==> src/rtl/quadra_out_buf.sv <==
// quadra_out_buf: result capture FIFO behind the quadratic evaluator.
// The evaluator cannot stall. This block therefore buffers every y/y_dv
// result and presents the results as a ready/valid stream. It grants
// upstream credit (x_ready) only when every result still in flight is
// sure to find a free FIFO slot.
module quadra_out_buf #(
  parameter int Y_W   = 24,
  parameter int LAT   = 3,
  parameter int DEPTH = 8
) (
  input  logic                       clk,
  input  logic                       rst_b,
  input  logic                       x_dv,
  input  logic [Y_W-1:0]             y,
  input  logic                       y_dv,
  output logic                       x_ready,
  output logic [Y_W-1:0]             out_data,
  output logic                       out_valid,
  input  logic                       out_ready,
  output logic [$clog2(DEPTH):0]     level,
  output logic                       ovf,
  output logic                       err_unexp,
  input  logic                       clr_err
);

  localparam int AW = $clog2(DEPTH);
  localparam int LW = AW + 1;

  logic [Y_W-1:0] mem [DEPTH];
  logic [AW-1:0]  wptr, rptr;
  logic [LW-1:0]  level_q;
  logic [LW-1:0]  in_flight;
  logic           run;
  logic           ovf_q, err_q;

  logic           full, pop, push, ovf_evt, unexp_evt;
  logic [LW:0]    credit_sum;

  // Handshake decode. A pop frees the slot a full-FIFO push needs in the same cycle.
  always_comb begin
    full      = (level_q == LW'(DEPTH));
    pop       = out_valid & out_ready;
    push      = y_dv & (~full | pop);
    ovf_evt   = y_dv & full & ~pop;
    unexp_evt = y_dv & ~x_dv & (in_flight == '0);
  end

  // Credit counts buffered and in-flight results. This cycle's pop is not credited.
  always_comb begin
    credit_sum = {1'b0, level_q} + {1'b0, in_flight};
    x_ready    = run & (credit_sum < (LW+1)'(DEPTH));
  end

  assign out_valid = (level_q != '0);
  assign out_data  = out_valid ? mem[rptr] : '0;
  assign level     = level_q;
  assign ovf       = ovf_q;
  assign err_unexp = err_q;

  // Run flop: holds credit off until the first clock after reset release.
  always_ff @(posedge clk or negedge rst_b) begin
    if (!rst_b) run <= 1'b0;
    else        run <= 1'b1;
  end

  // In-flight tracking. An unmatched y_dv holds the count at zero.
  always_ff @(posedge clk or negedge rst_b) begin
    if (!rst_b) begin
      in_flight <= '0;
    end else if (x_dv && !y_dv) begin
      if (in_flight != '1) in_flight <= in_flight + LW'(1);
    end else if (!x_dv && y_dv) begin
      if (in_flight != '0) in_flight <= in_flight - LW'(1);
    end
  end

  // FIFO storage. The contents do not need a reset because out_data is masked while the FIFO is empty.
  always_ff @(posedge clk) begin
    if (push) mem[wptr] <= y;
  end

  // FIFO pointers and occupancy.
  always_ff @(posedge clk or negedge rst_b) begin
    if (!rst_b) begin
      wptr    <= '0;
      rptr    <= '0;
      level_q <= '0;
    end else begin
      if (push) wptr <= wptr + AW'(1);
      if (pop)  rptr <= rptr + AW'(1);
      if (push && !pop)      level_q <= level_q + LW'(1);
      else if (!push && pop) level_q <= level_q - LW'(1);
    end
  end

  // Sticky error flags. A new event wins over clr_err in the same cycle.
  always_ff @(posedge clk or negedge rst_b) begin
    if (!rst_b) begin
      ovf_q <= 1'b0;
      err_q <= 1'b0;
    end else begin
      ovf_q <= (ovf_q & ~clr_err) | ovf_evt;
      err_q <= (err_q & ~clr_err) | unexp_evt;
    end
  end

endmodule

==> config.mk <==
export PLATFORM = asap7
export DESIGN_NAME = quadra_out_buf
export DESIGN_NICKNAME = d
export VERILOG_FILES = /design/src/rtl/quadra_out_buf.sv
export SDC_FILE = /design/constraint.sdc
export NUM_CORES = 1
export LEC_CHECK = 0
export BUFFER_PORTS_ARGS = -buffer_cell BUFx2_ASAP7_75t_R
export CAP_MARGIN = 20
export CORE_MARGIN = 2
export CORE_UTILIZATION = 61
export CORNER = TC
export CTS_BUF_LIST = BUFx16f_ASAP7_75t_R
export CTS_CLUSTER_DIAMETER = 30
export DETAILED_ROUTE_END_ITERATION = 12
export PLACE_DENSITY = 0.86
export SLEW_MARGIN = 25
export SYNTH_ARGS = -nofsm -noshare
export SYNTH_HDL_FRONTEND = slang
export SYNTH_SLANG_ARGS = --single-unit
==> constraint.sdc <==
# times in ps, capacitances in fF
create_clock -name clk -period 341 [get_ports clk]
set_input_delay 17.05 -clock clk [delete_from_list [all_inputs] [get_ports clk]]
set_output_delay 17.05 -clock clk [all_outputs]
set_load 5 [all_outputs]
==> asap7_excerpts/config.mk <==
# From asap7/config.mk (excerpt)
# The design's config.mk overrides what is set with ?=.
export DONT_USE_CELLS          = *x1p*_ASAP7* *xp*_ASAP7*
export DONT_USE_CELLS          += SDF* ICG*
export MIN_ROUTING_LAYER       ?= M2
export MIN_CLK_ROUTING_LAYER   ?= M4
export MAX_ROUTING_LAYER       ?= M7
==> asap7_excerpts/tech.lef <==
# From asap7/lef/asap7_tech_1x_201209.lef (excerpt)
LAYER M1
  TYPE ROUTING ;
  DIRECTION VERTICAL ;
  PITCH 0.036 ;
  WIDTH 0.018 ;
END M1
LAYER M2
  TYPE ROUTING ;
  DIRECTION HORIZONTAL ;
  WIDTH 0.018 ;
  PITCH 0.045 0.036 ;
END M2
LAYER M3
  TYPE ROUTING ;
  DIRECTION VERTICAL ;
  PITCH 0.036 ;
  WIDTH 0.018 ;
END M3
LAYER M4
  TYPE ROUTING ;
  DIRECTION HORIZONTAL ;
  PITCH 0.048 ;
  WIDTH 0.024 ;
END M4
LAYER M5
  TYPE ROUTING ;
  DIRECTION VERTICAL ;
  PITCH 0.048 ;
  WIDTH 0.024 ;
END M5
LAYER M6
  TYPE ROUTING ;
  DIRECTION HORIZONTAL ;
  PITCH 0.064 ;
  WIDTH 0.032 ;
END M6
LAYER M7
  TYPE ROUTING ;
  DIRECTION VERTICAL ;
  PITCH 0.064 ;
  WIDTH 0.032 ;
  TYPE ROUTING ;
  DIRECTION VERTICAL ;
END M7
# From asap7/lef/asap7sc7p5t_28_R_1x_220121a.lef (excerpt)
SITE asap7sc7p5t
  CLASS CORE ;
  SIZE 0.054 BY 0.270 ;
END asap7sc7p5t
==> asap7_excerpts/setRC.tcl <==
# From asap7/setRC.tcl (excerpt)
# kohm/um and fF/um, for estimates until the routed wires are extracted.
set_layer_rc -layer M2 -resistance 4.62311E-02 -capacitance 1.84542E-01
set_layer_rc -layer M3 -resistance 3.63251E-02 -capacitance 1.53955E-01
set_layer_rc -layer M4 -resistance 2.03083E-02 -capacitance 1.89434E-01
set_layer_rc -layer M5 -resistance 1.93005E-02 -capacitance 1.71593E-01
set_layer_rc -layer M6 -resistance 1.18619E-02 -capacitance 1.76146E-01
set_layer_rc -layer M7 -resistance 1.25311E-02 -capacitance 1.47030E-01
set_wire_rc -signal -resistance 3.23151E-02 -capacitance 1.73323E-01
set_wire_rc -clock -resistance 5.13971E-02 -capacitance 1.44549E-01
==> asap7_excerpts/cells.lib <==
/* An excerpt, not the whole library; the values are those that the flow read. Cells: for some kinds
   of gate, the type with the most instances after synthesis of the first run. Some cells of the
   worst setup path after synthesis of the first run are included. Delay tables are given for some
   arcs of that path. Further tables are examples, with their first few index points only. Units and
   nominal conditions, the same in each file, are given once. Other cells, attributes and tables are
   omitted. */
/* asap7/lib/NLDM/asap7sc7p5t_AO_RVT_TT_nldm_211120.lib.gz */
library (asap7sc7p5t_AO_RVT_TT_nldm_211120) {
  delay_model : table_lookup;
  capacitive_load_unit (1,ff);
  leakage_power_unit : "1pW";
  time_unit : "1ps";
  voltage_unit : "1V";
  input_threshold_pct_fall : 50;
  input_threshold_pct_rise : 50;
  nom_temperature : 25;
  nom_voltage : 0.7;
  output_threshold_pct_fall : 50;
  output_threshold_pct_rise : 50;
  slew_lower_threshold_pct_fall : 10;
  slew_lower_threshold_pct_rise : 10;
  slew_upper_threshold_pct_fall : 90;
  slew_upper_threshold_pct_rise : 90;
  operating_conditions (PVT_0P7V_25C) {
    process : 1;
    temperature : 25;
    voltage : 0.7;
  }
  power_lut_template (power_template_7x7_x1) {
    variable_1 : input_transition_time;
    variable_2 : total_output_net_capacitance;
  }
  cell (AO21x1_ASAP7_75t_R) {
    area : 0.08748;
    leakage_power () {
      value : 121.333;
    }
    pin (Y) {
      direction : output;
      function : "(A1 * A2) + (B)";
      internal_power () {
        related_pin : "B";
        when : "(!A1 * !A2)";
        rise_power (power_template_7x7_x1) {
          index_1 ("5, 10, 20");
          index_2 ("0.72, 1.44");
          values ( \
            "0.101072, 0.105126", \
            "0.096912, 0.100737", \
            "0.092836, 0.0960597" \
          );
        }
      }
    }
    pin (A1) {
      direction : input;
      capacitance : 0.556025;
      rise_capacitance : 0.556025;
      fall_capacitance : 0.547479;
    }
    pin (A2) {
      direction : input;
      capacitance : 0.57002;
      rise_capacitance : 0.57002;
      fall_capacitance : 0.56961;
    }
    pin (B) {
      direction : input;
      capacitance : 0.570737;
      rise_capacitance : 0.56451;
      fall_capacitance : 0.570737;
    }
  }
}
/* asap7/lib/NLDM/asap7sc7p5t_INVBUF_RVT_TT_nldm_220122.lib.gz */
library (asap7sc7p5t_INVBUF_RVT_TT_nldm_211120) {
  cell (INVx1_ASAP7_75t_R) {
    area : 0.04374;
    leakage_power () {
      value : 51.1588;
    }
    pin (Y) {
      direction : output;
      function : "!A";
    }
    pin (A) {
      direction : input;
      capacitance : 0.619928;
      rise_capacitance : 0.619928;
      fall_capacitance : 0.619647;
    }
  }
}
/* asap7/lib/NLDM/asap7sc7p5t_OA_RVT_TT_nldm_211120.lib.gz */
library (asap7sc7p5t_OA_RVT_TT_nldm_211120) {
  lu_table_template (delay_template_7x7_x1) {
    variable_1 : input_net_transition;
    variable_2 : total_output_net_capacitance;
  }
  cell (OA21x2_ASAP7_75t_R) {
    area : 0.10206;
    pin (Y) {
      direction : output;
      function : "(A1 * B) + (A2 * B)";
      timing () {
        related_pin : "A2";
        timing_sense : positive_unate;
        timing_type : combinational;
        cell_rise (delay_template_7x7_x1) {
          index_1 ("5, 10, 20, 40, 80, 160, 320");
          index_2 ("1.44, 2.88, 5.76, 11.52, 23.04, 46.08, 92.16");
          values ( \
            "20.4887, 24.1613, 30.5242, 42.2934, 65.2524, 110.895, 202.052", \
            "21.9589, 25.6327, 31.9927, 43.7654, 66.7226, 112.372, 203.535", \
            "25.0815, 28.7889, 35.1427, 46.9353, 69.8954, 115.543, 206.698", \
            "30.4579, 34.2161, 40.6171, 52.3912, 75.3931, 120.895, 212.078", \
            "37.5219, 41.3087, 47.7612, 59.6693, 82.7728, 128.479, 219.645", \
            "46.9983, 50.9958, 57.5729, 69.4294, 92.5003, 138.457, 229.699", \
            "59.203, 63.6629, 70.8794, 82.654, 105.725, 151.373, 243.092" \
          );
        }
      }
    }
    pin (A1) {
      direction : input;
      capacitance : 0.554684;
      rise_capacitance : 0.547145;
      fall_capacitance : 0.554684;
    }
    pin (A2) {
      direction : input;
      capacitance : 0.584891;
      rise_capacitance : 0.583924;
      fall_capacitance : 0.584891;
    }
    pin (B) {
      direction : input;
      capacitance : 0.572654;
      rise_capacitance : 0.572654;
      fall_capacitance : 0.565111;
    }
  }
}
/* asap7/lib/NLDM/asap7sc7p5t_SEQ_RVT_TT_nldm_220123.lib */
library (asap7sc7p5t_SEQ_RVT_TT_nldm_220123) {
  lu_table_template (delay_template_7x7) {
    variable_1 : input_net_transition;
    variable_2 : total_output_net_capacitance;
  }
  power_lut_template (passive_power_template_7x1) {
    variable_1 : input_transition_time;
  }
  cell (DFFASRHQNx1_ASAP7_75t_R) {
    area : 0.37908;
    pin (QN) {
      direction : output;
      function : "IQN";
      timing () {
        related_pin : "CLK";
        timing_sense : non_unate;
        timing_type : rising_edge;
        cell_fall (delay_template_7x7) {
          index_1 ("5, 10, 20, 40, 80, 160, 320");
          index_2 ("0.72, 1.44, 2.88, 5.76, 11.52, 23.04, 46.08");
          values ( \
            "52.3163, 58.133, 67.2161, 80.6453, 102.26, 141.037, 216.121", \
            "54.0278, 59.8579, 68.9454, 82.3745, 103.994, 142.767, 217.848", \
            "57.3852, 63.2169, 72.3062, 85.7377, 107.359, 146.133, 221.215", \
            "63.0432, 68.8819, 77.9739, 91.4094, 113.046, 151.79, 226.828", \
            "71.2421, 77.1001, 86.1947, 99.6339, 121.274, 160.028, 235.072", \
            "82.509, 88.3227, 97.4044, 110.844, 132.466, 171.227, 246.26", \
            "97.6352, 103.419, 112.47, 125.896, 147.549, 186.348, 261.403" \
          );
        }
      }
    }
    pin (CLK) {
      direction : input;
      capacitance : 0.462899;
      rise_capacitance : 0.462899;
      fall_capacitance : 0.461096;
    }
    pin (D) {
      direction : input;
      capacitance : 0.561679;
      rise_capacitance : 0.561679;
      fall_capacitance : 0.558755;
    }
    pin (RESETN) {
      direction : input;
      capacitance : 0.73979;
      rise_capacitance : 0.73979;
      fall_capacitance : 0.737324;
    }
    pin (SETN) {
      direction : input;
      capacitance : 1.07945;
      rise_capacitance : 1.07724;
      fall_capacitance : 1.07945;
    }
    ff (IQN,IQNN) {
      clear : "!SETN";
      clocked_on : "CLK";
      next_state : "!D";
      preset : "!RESETN";
    }
  }
  cell (DFFHQNx1_ASAP7_75t_R) {
    area : 0.2916;
    leakage_power () {
      value : 229.737;
    }
    pin (QN) {
      direction : output;
      function : "IQN";
    }
    pin (CLK) {
      direction : input;
      capacitance : 0.474736;
      rise_capacitance : 0.474467;
      fall_capacitance : 0.474736;
      internal_power () {
        when : "(!D * !QN)";
        fall_power (passive_power_template_7x1) {
          index_1 ("5, 10");
          values ( \
            "0.573837, 0.570405" \
          );
        }
      }
    }
    pin (D) {
      direction : input;
      capacitance : 0.558822;
      rise_capacitance : 0.558822;
      fall_capacitance : 0.555706;
    }
    ff (IQN,IQNN) {
      clocked_on : "CLK";
      next_state : "!D";
    }
  }
}
; ---- Yosys cells after proc, flatten, opt, wreduce, memory -nomap -nowiden
; Memory sizes are Yosys's and may differ from the RTL's.
; Index checks and enable logic that the tools add are counted.
[totals]
inputBits = 30
reg_bits = 17
out_inout_bits = 32
memories = 1
mem_bits_rw = 192
elab_cells = 59
[classes]
n_reduce_logical = 15
order_cmp = 1
n_bitwise = 16
add_sub_neg = 7
n_mux = 9
eq_ne = 3
[memory_table]
columns = name, depth, width, rd, rd_ports_with_merged_regs, wr, line_no
row1 = mem, 8, 24, 1, 0, 1, 29  ; logic [Y_W-1:0] mem [DEPTH];
[op_table]
columns = cell, count
row1 = 24-bit 2-to-1 mux, 1
row2 = 4-bit 2-to-1 mux, 6
row3 = 1-bit bitwise AND, 9
row4 = 4-bit by 1-bit adder with 4-bit output (second input constant), 2
row5 = 4-bit nonzero test, 2
row6 = 4-bit by 1-bit subtractor with 4-bit output (second input constant), 2
row7 = 3-bit by 1-bit adder with 3-bit output (second input constant), 2
row8 = 2-bit nonzero test, 3
row9 = 4-bit by 4-bit adder with 5-bit output, 1
row10 = 5-bit by 4-bit < comparator with 1-bit output (second input constant), 1
row11 = 4-bit == test (second input constant), 1
row12 = 1-bit logical AND, 4
row13 = 1-bit zero test, 4
row14 = 4-bit zero test, 1
row15 = 4-bit inequality test (second input constant), 1
row16 = 1-bit inverter, 4
row17 = 1-bit bitwise OR, 3
row18 = 3-bit AND reduction, 1
row19 = 1-bit 2-to-1 mux, 2
row20 = 2-bit by 1-bit inequality test with 1-bit output (second input constant), 1

; ---- Logic depth before layout (Yosys ltp)
; Gate-level depths: netlist of the first run.
[logic_depth]
ltp_word = 8
depth_mapped = 8
mapped_depth_nobuf = 7

; ---- Worst setup path before layout of the first run
; Ideal clock, no wire load.
[synth_path]
path_type = flip-flop to flip-flop
from = reg level_q[1], in the netlist level[1]
to = reg level_q[2], in the netlist level[2]
n_path_buf = 1
stages_incl_launch_ff = 9
arrival_ps = 297.1
slack_ps = 25.1
setup_time_ps = 18.8
required_time_ps = 322.2
cell_sequence = DFFASRHQNx1 > BUFx4f > NAND3x2 > OA21x2 > AND2x2 > FAx1 > OA211x2 > AO32x1 > XNOR2x2
[synth_between]
elab_chain_len = 7
elab_cells_between_ends = 15
cone_classes = add/sub: 2 / eq/ne: 1 / mux: 2 / bitwise: 4 / reduce/logical: 6
[synth_lines]
columns = element, line_no
row1 = start: declaration, 31  ; logic [LW-1:0] level_q;
row2 = start signal: assignment, 91  ; if (push && !pop) level_q <= level_q + LW'(1);
row3 = start signal: assignment, 92  ; else if (!push && pop) level_q <= level_q - LW'(1);
row4 = 4-bit nonzero test or 4-bit == test (tied branches), "54, 41"
row5 = 1-bit bitwise AND or 1-bit inverter (tied branches), "42, 43"
row6 = 1-bit bitwise OR, 43  ; push = y_dv & (~full | pop);
row7 = 1-bit bitwise AND, 43
row8 = 1-bit zero test, 92
row9 = 1-bit logical AND, 92
row10 = 2-bit nonzero test (no line), -
; Several ways; a longest one is shown, not always the timed one. The select of a mux whose other input is x is not followed.
; A chain may end at the register's enable or synchronous reset.

; ---- Worst setup path in the final report of the first run
[layout_path]
from = reg rptr[0]
to = out out_data[10]
[layout_between]
elab_chain_len = 2
[layout_lines]
columns = element, line_no
row1 = start: declaration, 30  ; logic [AW-1:0] wptr, rptr;
row2 = start signal: assignment, 90  ; if (pop) rptr <= rptr + AW'(1);
row3 = memory 8 x 24 bit, -
row4 = 24-bit 2-to-1 mux, 55  ; assign out_data = out_valid ? mem[rptr] : '0;
row5 = end: declaration, 17  ; output logic [Y_W-1:0] out_data,
; Every way passes these cells.

; ---- Use of the excerpt's cells after synthesis of the first run
[synth_cell_usage]
columns = cell, count, area_um2
row1 = AO21x1, 203, 17.758
row2 = DFFHQNx1, 192, 55.987
row3 = INVx1, 187, 8.179
row4 = OA21x2, 101, 10.308
row5 = DFFASRHQNx1, 17, 6.444
row6 = other types (33), 517, 50.301
row7 = all cells, 1217, 148.978

; ---- Slew, load and delay along the worst setup path after synthesis of the first run
; Ideal clock, no wire load.
[synth_launch]
path_type = flip-flop to flip-flop
launch_clk_at_ps = 0.0
[synth_path_arcs]
columns = cell, pins, edge_in_out, in_slew_ps, output_load_fF, arc_delay_ps
row1 = DFFASRHQNx1, CLK->QN, rise->fall, 0.0, 3.00, 66.0
row2 = BUFx4f, A->Y, fall->fall, 38.9, 6.74, 32.8
row3 = NAND3x2, B->Y, fall->rise, 16.7, 6.27, 26.7
row4 = OA21x2, A2->Y, rise->rise, 41.0, 1.35, 30.4
row5 = AND2x2, B->Y, rise->rise, 12.5, 1.49, 21.9
row6 = FAx1, CI->CON, rise->fall, 12.3, 1.01, 18.2
row7 = OA211x2, B->Y, fall->fall, 31.4, 0.44, 41.7
row8 = AO32x1, B1->Y, fall->fall, 12.2, 0.84, 30.7
row9 = XNOR2x2, B->Y, fall->rise, 12.7, 0.56, 28.5
[synth_path_end]
arrival_ps = 297.1
required_time_ps = 322.2
slack_ps = 25.1

==> flow_summary.toml, run 1 <==
[route]
routed_wl_um = 3380
wl_m2_um = 1160
drt_iter0_drc = 291
drt_pass1_iterations = 4
wl_per_cell_um = 2.36
route.m3.wl_um = 1670
dr_wl_m4_um = 507
vias = 11000
antenna_left = 0
viasPerCell = 7.69
drc_errors = 0

[power_and_ir_drop]
power_report.internal_total_mw = 2.91
switching_share_pct = 37.4
leakage_nw = 143
clockPowerShare_pct = 12.0
seqPwrFrac_pct = 33.9
power_density_mw_per_mm2 = 27900
vdd_drop_max_mv = 17.6
p_switching_mw = 1.73
total_power_mw = 4.64
comb_power_share_pct = 54.1

[layout]
multi_input_area_um2 = 70.1
n_fill_cell = 1153
instances_no_fill = 1430
fin_nets = 1342
synthToLayoutAreaGrowth_pct = 11.5
post-route-util_pct = 69.4
drive_above_1_share_pct = 28.5
regArea_um2 = 62.4
antenna_cells = 0
most-common-layout-cells = "203 x AO21x1, 192 x DFFHQNx1, 187 x INVx1"
final_common_cell = "AO21x1"

[timing]
max_freq_ghz = 2.90
hold_ws_ps = -1.13
fin_crit_ps = 345
finalHoldViolCount = 1
finalCritPeriodShare_pct = 101
relSlewSlack_pct = 54.5
skew_ps = 6.01
setup_violations = 8
tightest_slew_ps = 146
final.setup.worst_slack_ps = -3.50
drv_slew = 0
rsz0062_at_grt = "true"

[hold_path]
hold_path_class = "in2reg"

[grt]
grt_pass1_wl_um = 5140
grt_pass1_vias = 9695
grt_max_degree = 49
grt-ovfl-total = 0
grt_usage_pct = 10.1

[cts]
cts_made_buffers = 13
tritoncts = "done"
clk_path_buf_depth = 3
h-tree-depth = 1
path_clk_slew_ps = 22
cts-root-buf = "BUFx16f"
clkSinkCount = 209
clock_latency_ps = 67

[worst_setup_path]
path_max_fanout = 7
crit_path_frequent_cell = "BUFx6f"
path_class = "reg2out"
cp-end-kind = "output port"
max_stage_delay_ps = 64
worstPathRequired_ps = 324
critPathLaunchType = "flip-flop"
crit_arrival_ps = 327
crit_buf_inv = 4
cp_top_family = "compound AO/OA/AOI/OAI gates"
slowest_stage = "DFFASRHQNx1"
cp_cell_sequence = "BUFx6f -> BUFx12f -> BUFx16f -> NAND2x1 -> OA211x2 -> AO21x1 -> OA21x2 -> BUFx6f"

[place]
dp.cells = 1347
hpwl_um = 2040
place.gp.congestion = 0.569
portBuffers = 61

[floorplanning]
rows = 57
dieArea_um2 = 385
die_w_um = 19.6
core-area_um2 = 239
die_y_um = 19.6
io_pins = 62
start_util_pct = 62.2

[logic_synthesis]
yosysUniqueCellTypes = 38
synth_ff_type = "DFFHQNx1"
synth_top_cell_by_area = "DFFHQNx1"
ys_seq_elements = 209
async_flop_share_pct = 8.13
synth_comb_area_leader = "compound AO/OA/AOI/OAI gates"
synth_compound_area_share_pct = 26.9
syn_area_per_cell_um2 = 0.122
synth_fa_ha_area_share_pct = 0.450
syn-instance-count = 1217
ys_seq_area_share_pct = 41.9
synth_warnings = 1
synth_xor_area_share_pct = 0.979
synth.area.top_cells = "DFFHQNx1 38%, AO21x1 12%, AND3x1 7.1%"
synth_area_um2 = 149
synth-simple-area-share_pct = 18.5
synth_top_area_share_pct = 37.6

[status]
violations = "negative hold slack, negative setup slack"
status = "finished, violations left"

[run]
maxCapViolCount = 0
-- flip-flops by register name, summed over array words and instances, names as in the netlist --
register,count
ovf,1
in_flight,4
rptr,3
wptr,3
level,4
mem,192
run,1
err_unexp,1
-- cell families (layout without fill, tap and decap cells) --
| family | count (synthesis) | after routing |
|---|---|---|
| AO/OA/AOI/OAI | 408 | 408 |
| AND/OR/NAND/NOR | 306 | 306 |
| buffers and inverters | 280 | 362 |
| flip-flops | 209 | 209 |
| XOR/XNOR | 9 | 9 |
| adder cells (fa/ha/maj) | 4 | 4 |
| other | 1 | 18 |
-- Yosys cell counts, types with 17 or more instances --
cell / count
AO21x1: 203
DFFHQNx1: 192
INVx1: 187
AND3x1: 121
OA21x2: 101
NAND2x1: 100
BUFx2: 53
OA211x2: 52
OR3x1: 28
NOR2x1: 27
AOI21x1: 25
BUFx3: 25
DFFASRHQNx1: 17
-- stage by stage --
step	worst slack [ps]	hold WS (ps)	TNS [ps]	cell area, um2
global placement	43.4	28.8	0	153
floorplan	25.1	-4.11	0	150
CTS	-1.60	0.210	-4.98	164
global route	-10.6	-1.83	-147	166
detailed placement	39.0	30.1	0	153
finish	-3.50	-1.13	-13.6	166
-- routing by layer --
metal  vias to the layer above  GRT usage [%]  share of wire [%]
M1                        4177              -                  -
M3                         882           21.3                 49
M4                          43           2.64                 15
M5                           0           1.06                1.2
M2                        5888           23.8                 34
M7                           -              0                  0
M6                           0              0                  0
-- cell type report --
class	instances	area share, %
Clock buffer	14	2.70
Clock inverter	7	0.290
Tie cell	18	0.474
Tap cell	114	2.00
Multi-Input combinational cell	727	42.2
Sequential cell	209	37.6
Timing Repair Buffer	153	9.72
Inverter	188	4.96
-- worst paths after layout --
path,start,endpoint,slack (ps),cells after the start
worst max-delay path,rptr[0],out_data[10],-4,8
worst min-delay path,y[2],mem[0][2],-1,3
worst max register to register,level[1],mem[1][3],32,5
worst min register to register,mem[1][14],mem[1][14],65,2
max in group asynchronous,rst_b,rptr[0],307,4
min in group asynchronous,rst_b,err_unexp,5,4
-- power groups by stage --
stage	clock network [mW]	logic, mW	registers, mW
2_1_floorplan	0	1.92	1.58
3_3_place_gp	0	2.18	1.60
3_5_place_dp	0	2.20	1.60
4_1_cts	0.551	2.37	1.57
5_1_grt	0.573	2.60	1.59
6_report	0.555	2.51	1.57
-- tightest hold or removal path: cells and delay by family --
| family | cells | cell delay (ps) |
|---|---|---|
| buffers and inverters | 2 | 40 |
| AO/OA/AOI/OAI | 1 | 24 |
-- timing repair --
item                                    4_1_cts  5_1_grt
hold endpoints to repair                    187        2
resized for setup                            43       48
hold buffers                                 42        2
endpoints found under the setup margin       24       24
cloned                                        7        3
pin swaps                                     2       19
setup buffers                                 7        1
Power figures use the tool's default switching activity.
==> run 2: changes to the inputs <==
--- a/config.mk
+++ b/config.mk
@@ -7,13 +7,15 @@
 export LEC_CHECK = 0
 export BUFFER_PORTS_ARGS = -buffer_cell BUFx2_ASAP7_75t_R
 export CAP_MARGIN = 20
+export CELL_PAD_IN_SITES_DETAIL_PLACEMENT = 1
+export CELL_PAD_IN_SITES_GLOBAL_PLACEMENT = 1
 export CORE_MARGIN = 2
-export CORE_UTILIZATION = 61
+export CORE_UTILIZATION = 30
 export CORNER = TC
 export CTS_BUF_LIST = BUFx16f_ASAP7_75t_R
 export CTS_CLUSTER_DIAMETER = 30
 export DETAILED_ROUTE_END_ITERATION = 12
-export PLACE_DENSITY = 0.86
+export PLACE_DENSITY = 0.6
 export SLEW_MARGIN = 25
 export SYNTH_ARGS = -nofsm -noshare
 export SYNTH_HDL_FRONTEND = slang
==> run 2 against run 1 <==
  * The flow finishes with violations (negative setup slack)
  * Critical path depth is 1 lower
  * Sequential share of layout area is 0.64 points lower
  * Via count down 0.60%
  * Cell count rose by 4.3%
  * Sequential power hardly changed
  * Wire length grew 21%
  * Critical path type unchanged
==> flow_summary.toml, run 2 (synthesis gave the netlist of run 1 again) <==
[cts]
path_clk_slew_ps = 16
clk_path_buf_depth = 3
clkSinkCount = 209
h-tree-depth = 1
tritoncts = "done"
cts-root-buf = "BUFx16f"
cts_made_buffers = 14
clock_latency_ps = 68

[route]
antenna_left = 0
routed_wl_um = 4080
viasPerCell = 7.32
vias = 10900
drc_errors = 0
drt_iter0_drc = 234
wl_per_cell_um = 2.73
drt_pass1_iterations = 3

[worst_setup_path]
critPathLaunchType = "flip-flop"
crit_arrival_ps = 331
ff2ff_path_depth = 8
r2r-end = "level[2]"
path_max_fanout = 22
ff2ff_setup_slack_ps = 32
path_class = "reg2out"
worstPathRequired_ps = 324
r2r_start = "level[1]"
cp-end-kind = "output port"

[status]
status = "finished, violations left"
violations = "negative setup slack"

[timing]
rsz0062_at_grt = "true"
finalCritPeriodShare_pct = 102
max_freq_ghz = 2.88
drv_slew = 0
final.setup.worst_slack_ps = -6.80
skew_ps = 5.60
setup_violations = 17
hold_ws_ps = 2.26
fin_crit_ps = 348
finalHoldViolCount = 0
tightest_slew_ps = 127
relSlewSlack_pct = 60.2

[layout]
fin_nets = 1356
most-common-layout-cells = "203 x AO21x1, 192 x DFFHQNx1, 189 x INVx1"
instances_no_fill = 1492
final_common_cell = "AO21x1"
n_fill_cell = 2818
antenna_cells = 0
drive_above_1_share_pct = 29.3
largest_reg_flops = 192
fin_area_um2 = 169
largest_register = "mem"
synthToLayoutAreaGrowth_pct = 13.4

[place]
place_area_um2 = 154
portBuffers = 61
place.gp.congestion = 0.536
hpwl_um = 2410
dp.cells = 1400

[power_and_ir_drop]
leakage_nw = 145
power_density_mw_per_mm2 = 27900
vdd_drop_max_mv = 6.81

[grt]
busiest_layer = "M2"
grt_pass1_vias = 10100
grt_pass1_wl_um = 5940
m2_usage_pct = 16.7
grt-ovfl-total = 0
grt_use_m3_pct = 13.5
grtUsagem4_pct = 1.57
grt_usage_pct = 6.77
grt_max_degree = 45

[hold_path]
min_to = "mem[3][18]"
holdPathStages = 3
hold_path_class = "in2reg"
min_from = "y[18]"

[floorplanning]
die_y_um = 26.3
io_pins = 62
rows = 81
start_util_pct = 30.7
dieArea_um2 = 691
die_w_um = 26.3
core-area_um2 = 485

[run]
maxCapViolCount = 0
## run 2: changes by cell type in the layout (fill, tap and decap cells not counted), moves of 2 or more
| cell | change |
|---|---|
| BUFx2 | +2 |
| NAND2x1 | -3 |
| BUFx3 | +8 |
| INVx1 | +2 |
| NAND2x2 | +3 |
| INVx2 | -3 |
| BUFx4f | +2 |
| BUFx6f | +4 |
| BUFx12f | -2 |
## run 2: how the worst max path moves through the flow
stage | to | cells past startpoint | startpoint
after detailed placement | level[2] | 7 | level[1]
after global placement | level[2] | 7 | level[2]
final | out_data[8] | 7 | rptr[0]
after global routing | out_data[2] | 7 | rptr[0]
after floorplan | level[2] | 8 | level[1]
after CTS | out_data[15] | 7 | rptr[0]
## run 2: critical path, stage by stage (launching register included)
cell         delay [ps]
DFFASRHQNx1          67
BUFx3                29
BUFx24               28
NAND2x1              13
OA211x2              37
AO21x1               28
OA21x2               29
BUFx6f               20
## run 2: report_power, final
group	total [mW]	internal [mW]	switching [mW]
Sequential	1.58	1.36	0.220
Clock	0.585	0.312	0.273
Combinational	2.56	1.28	1.28
Total	4.72	2.95	1.77
## run 2: area by class of cell
type                       instances  area, um2  area share (%)
tap                              162       4.72            2.80
inverter                         188       8.24            4.88
tie                               18      0.787           0.466
clock inverter                     7      0.496           0.293
sequential                       209       62.4            37.0
timing repair buffer             166       17.2            10.2
multi-input combinational        727       70.3            41.6
clock buffer                      15       4.81            2.85
## run 2: repair_timing
item / 4_1_cts / 5_1_grt
hold buffers: 52 / 0
gates resized for setup: 83 / 14
setup buffers: 8 / 0
pin swaps: 6 / 4
cloned: 6 / 4
endpoints found under the hold margin: 189 / 0
setup endpoints to repair: 24 / 24
## run 2: routing by layer
layer  part of all wire, %  wire, um  up-vias
M7                       0         0        -
M6                       0         0        0
M5                     2.1        84        0
M4                     6.8       277       51
M3                      46      1880      443
M2                      45      1830     6226
M1                       -         -     4204
## run 2: per-stage QoR
stage	TNS (ps)	util, %	total power, mW	worst slack, ps
floorplan	0	-	3.49	25.1
global placement	0	31.8	3.85	40.6
detailed placement	0	31.8	3.86	37.5
CTS	-18.4	34.6	4.70	-4.56
global route	-298	34.8	4.89	-16.5
finish	-67.3	34.8	4.72	-6.80
==> run 3: changes to the inputs <==
--- a/config.mk
+++ b/config.mk
@@ -5,6 +5,7 @@
 export SDC_FILE = /design/constraint.sdc
 export NUM_CORES = 1
 export LEC_CHECK = 0
+export ABC_AREA = 1
 export BUFFER_PORTS_ARGS = -buffer_cell BUFx2_ASAP7_75t_R
 export CAP_MARGIN = 20
 export CELL_PAD_IN_SITES_DETAIL_PLACEMENT = 1
==> run 3 against run 2 <==
  * The flow now finishes without violations
  * Worst setup slack better by 13 ps
  * Cell count rose by 4.0%
  * Sequential share of layout area decreased by 1.4 points
  * Largest cell class unchanged
  * Largest power group unchanged
  * Highest routed layer unchanged
==> flow_summary.toml, run 3 <==
[floorplanning]
core-area_um2 = 517
start_util_pct = 30.3
die_w_um = 26.9
io_pins = 62
die_y_um = 26.9
rows = 84
dieArea_um2 = 721

[layout]
largest_reg_flops = 192
synthToLayoutAreaGrowth_pct = 12.1
final_common_cell = "AO21x1"
antenna_cells = 0
drive_above_1_share_pct = 19.4
most-common-layout-cells = "259 x AO21x1, 192 x DFFHQNx1, 153 x OR3x1"
largest_register = "mem"
fin_nets = 1409

[power_and_ir_drop]
p_switching_mw = 1.98
comb_power_share_pct = 53.0
vdd_drop_max_mv = 7.03
clockPowerShare_pct = 12.9
seqPwrFrac_pct = 34.1
leakage_nw = 136
switching_share_pct = 40.8
total_power_mw = 4.86
power_report.internal_total_mw = 2.87
power_density_mw_per_mm2 = 27600

[worst_setup_path]
r2r_start = "level[0]"
cp-end-kind = "output port"
worstPathRequired_ps = 324
crit_buf_inv = 3
worstSetupStartpoint = "rptr[0]"
path_max_fanout = 21
critPathLaunchType = "flip-flop"
slowest_stage = "DFFASRHQNx1"
crit_arrival_ps = 318
cp_top_family = "buffers and inverters"
crit_path_frequent_cell = "OA21x2"
cp_cell_sequence = "BUFx6f -> BUFx4f -> NOR2x1 -> OA21x2 -> OA21x2 -> OA21x2 -> BUFx2"
path_class = "reg2out"
max_stage_delay_ps = 59

[status]
status = "complete, no violations"

[cts]
clkSinkCount = 209
path_clk_slew_ps = 19
clk_path_buf_depth = 3
cts-root-buf = "BUFx16f"
tritoncts = "done"
cts_made_buffers = 14
h-tree-depth = 1
clock_latency_ps = 68

[route]
antenna_left = 0
drt_pass1_iterations = 3
drt_iter0_drc = 144
vias = 11400
drc_errors = 0
routed_wl_um = 4020
viasPerCell = 7.34
wl_per_cell_um = 2.59

[grt]
grt_max_degree = 75
grt_usage_pct = 6.54
busiest_layer = "M2"
m2_usage_pct = 15.9
grt_pass1_wl_um = 6110
grt_use_m3_pct = 13.3
grtUsagem4_pct = 1.30
grt_pass1_vias = 10700
grt-ovfl-total = 0

[logic_synthesis]
ys_seq_elements = 209
synth_warnings = 1
synth_top_area_share_pct = 35.7
synth_top_cell_by_area = "DFFHQNx1"
ys_top_cells_by_count = "259 x AO21x1, 192 x DFFHQNx1, 153 x OR3x1"
synth_most_common_cell = "AO21x1"
ys_seq_area_share_pct = 39.8
yosysUniqueCellTypes = 31
syn-instance-count = 1274
synth_area_um2 = 157
synth.area.top_cells = "DFFHQNx1 36%, AO21x1 14%, OR3x1 8.5%"
syn_area_per_cell_um2 = 0.123
synth_ff_type = "DFFHQNx1"
async_flop_share_pct = 8.13

[timing]
fin_crit_ps = 335
finalSetupTns_ps = 0
finalCritPeriodShare_pct = 98.3
finalHoldViolCount = 0
skew_ps = 5.78
setup_violations = 0
hold_ws_ps = 4.36
tightest_slew_ps = 142
rsz0062_at_grt = "true"
drv_slew = 0
relSlewSlack_pct = 55.6
max_freq_ghz = 2.98

[place]
portBuffers = 61
place.gp.congestion = 0.519
hpwl_um = 2390

[run]
maxCapViolCount = 0

[hold_path]
hold_path_class = "in2reg"
min_from = "y[0]"
[run 3: cell count changes in the layout (fill, tap and decap cells not counted), sizes merged, moves of 10 or more]
cell    previous run  this run
AND3             121        10
NOR2              27       111
AOI21             25        46
AO21             218       259
OA211             52         2
OAI21              6        24
NAND2            105       152
INV              195       116
AOI211             0        10
OA21             101        44
AO221              0        17
OR3               28       153
[run 3: power by group through the flow]
stage,Sequential [mW],Combinational (mW),Clock (mW)
floorplan,1.66,2.09,0
global placement,1.68,2.46,0
detailed placement,1.69,2.48,0
CTS,1.66,2.57,0.636
global route,1.68,2.72,0.655
finish,1.66,2.57,0.626
[run 3: through the flow]
stage | worst slack [ps] | instance area, um2 | cells | util [%]
finish | 5.78 | 176 | 1552 | 34.0
global route | -3.08 | 176 | 1552 | 34.0
CTS | 0.478 | 175 | 1552 | 33.9
detailed placement | 33.2 | 163 | 1461 | 31.6
global placement | 38.1 | 163 | 1461 | 31.6
floorplan | 35.1 | 157 | 1291 | -
[run 3: final cells by class]
| cell class | count | area [um2] |
|---|---|---|
| Timing Repair Buffer | 173 | 15.8 |
| Tap cell | 168 | 4.90 |
| Clock inverter | 6 | 0.350 |
| Inverter | 110 | 5.03 |
| Clock buffer | 17 | 5.45 |
| Sequential cell | 209 | 62.4 |
| Multi-Input combinational cell | 851 | 81.0 |
| Tie cell | 18 | 0.787 |
| Fill cell | 2960 | 341 |
[run 3: layer usage]
layer	wire (um)	part of all wire, %
M6	0	0
M3	1940	48
M2	1770	44
M4	234	5.8
M5	73	1.8
M7	0	0
[run 3: cells by family (layout without fill, tap and decap cells)]
kind of cell,count (synthesis),in the layout,synth area share (%)
AOI/OAI and AO/OA,406,406,25.7
buffers and inverters,213,306,8.53
xor gates and xnor gates,10,10,1.02
DFF,209,209,39.8
and+or+nand+nor,433,433,24.6
other,1,18,0.0279
adders and majority gates,2,2,0.260
[run 3: final timing paths]
kind	to	slack [ps]	depth (start not counted)
worst min-delay path	mem[3][0]	4	4
worst min register to register	mem[4][7]	62	2
worst max-delay path	out_data[1]	6	7
min in group asynchronous	in_flight[2]	17	5
worst max register to register	mem[6][8]	31	7
max in group asynchronous	rptr[1]	294	5
[run 3: repair_timing]
action                                  4_1_cts  5_1_grt
setup buffers                                 6        1
hold buffers                                 60        0
pin swaps                                     0        4
endpoints found under the setup margin       24       24
gates cloned                                  2        0
resized for setup                            26       23
hold endpoints to repair                    121        0
[run 3: tightest hold or removal path, delay by kind of cell]
kind | cells | cell delay [ps]
buffers and inverters | 3 | 53
AOI/OAI and AO/OA | 1 | 20
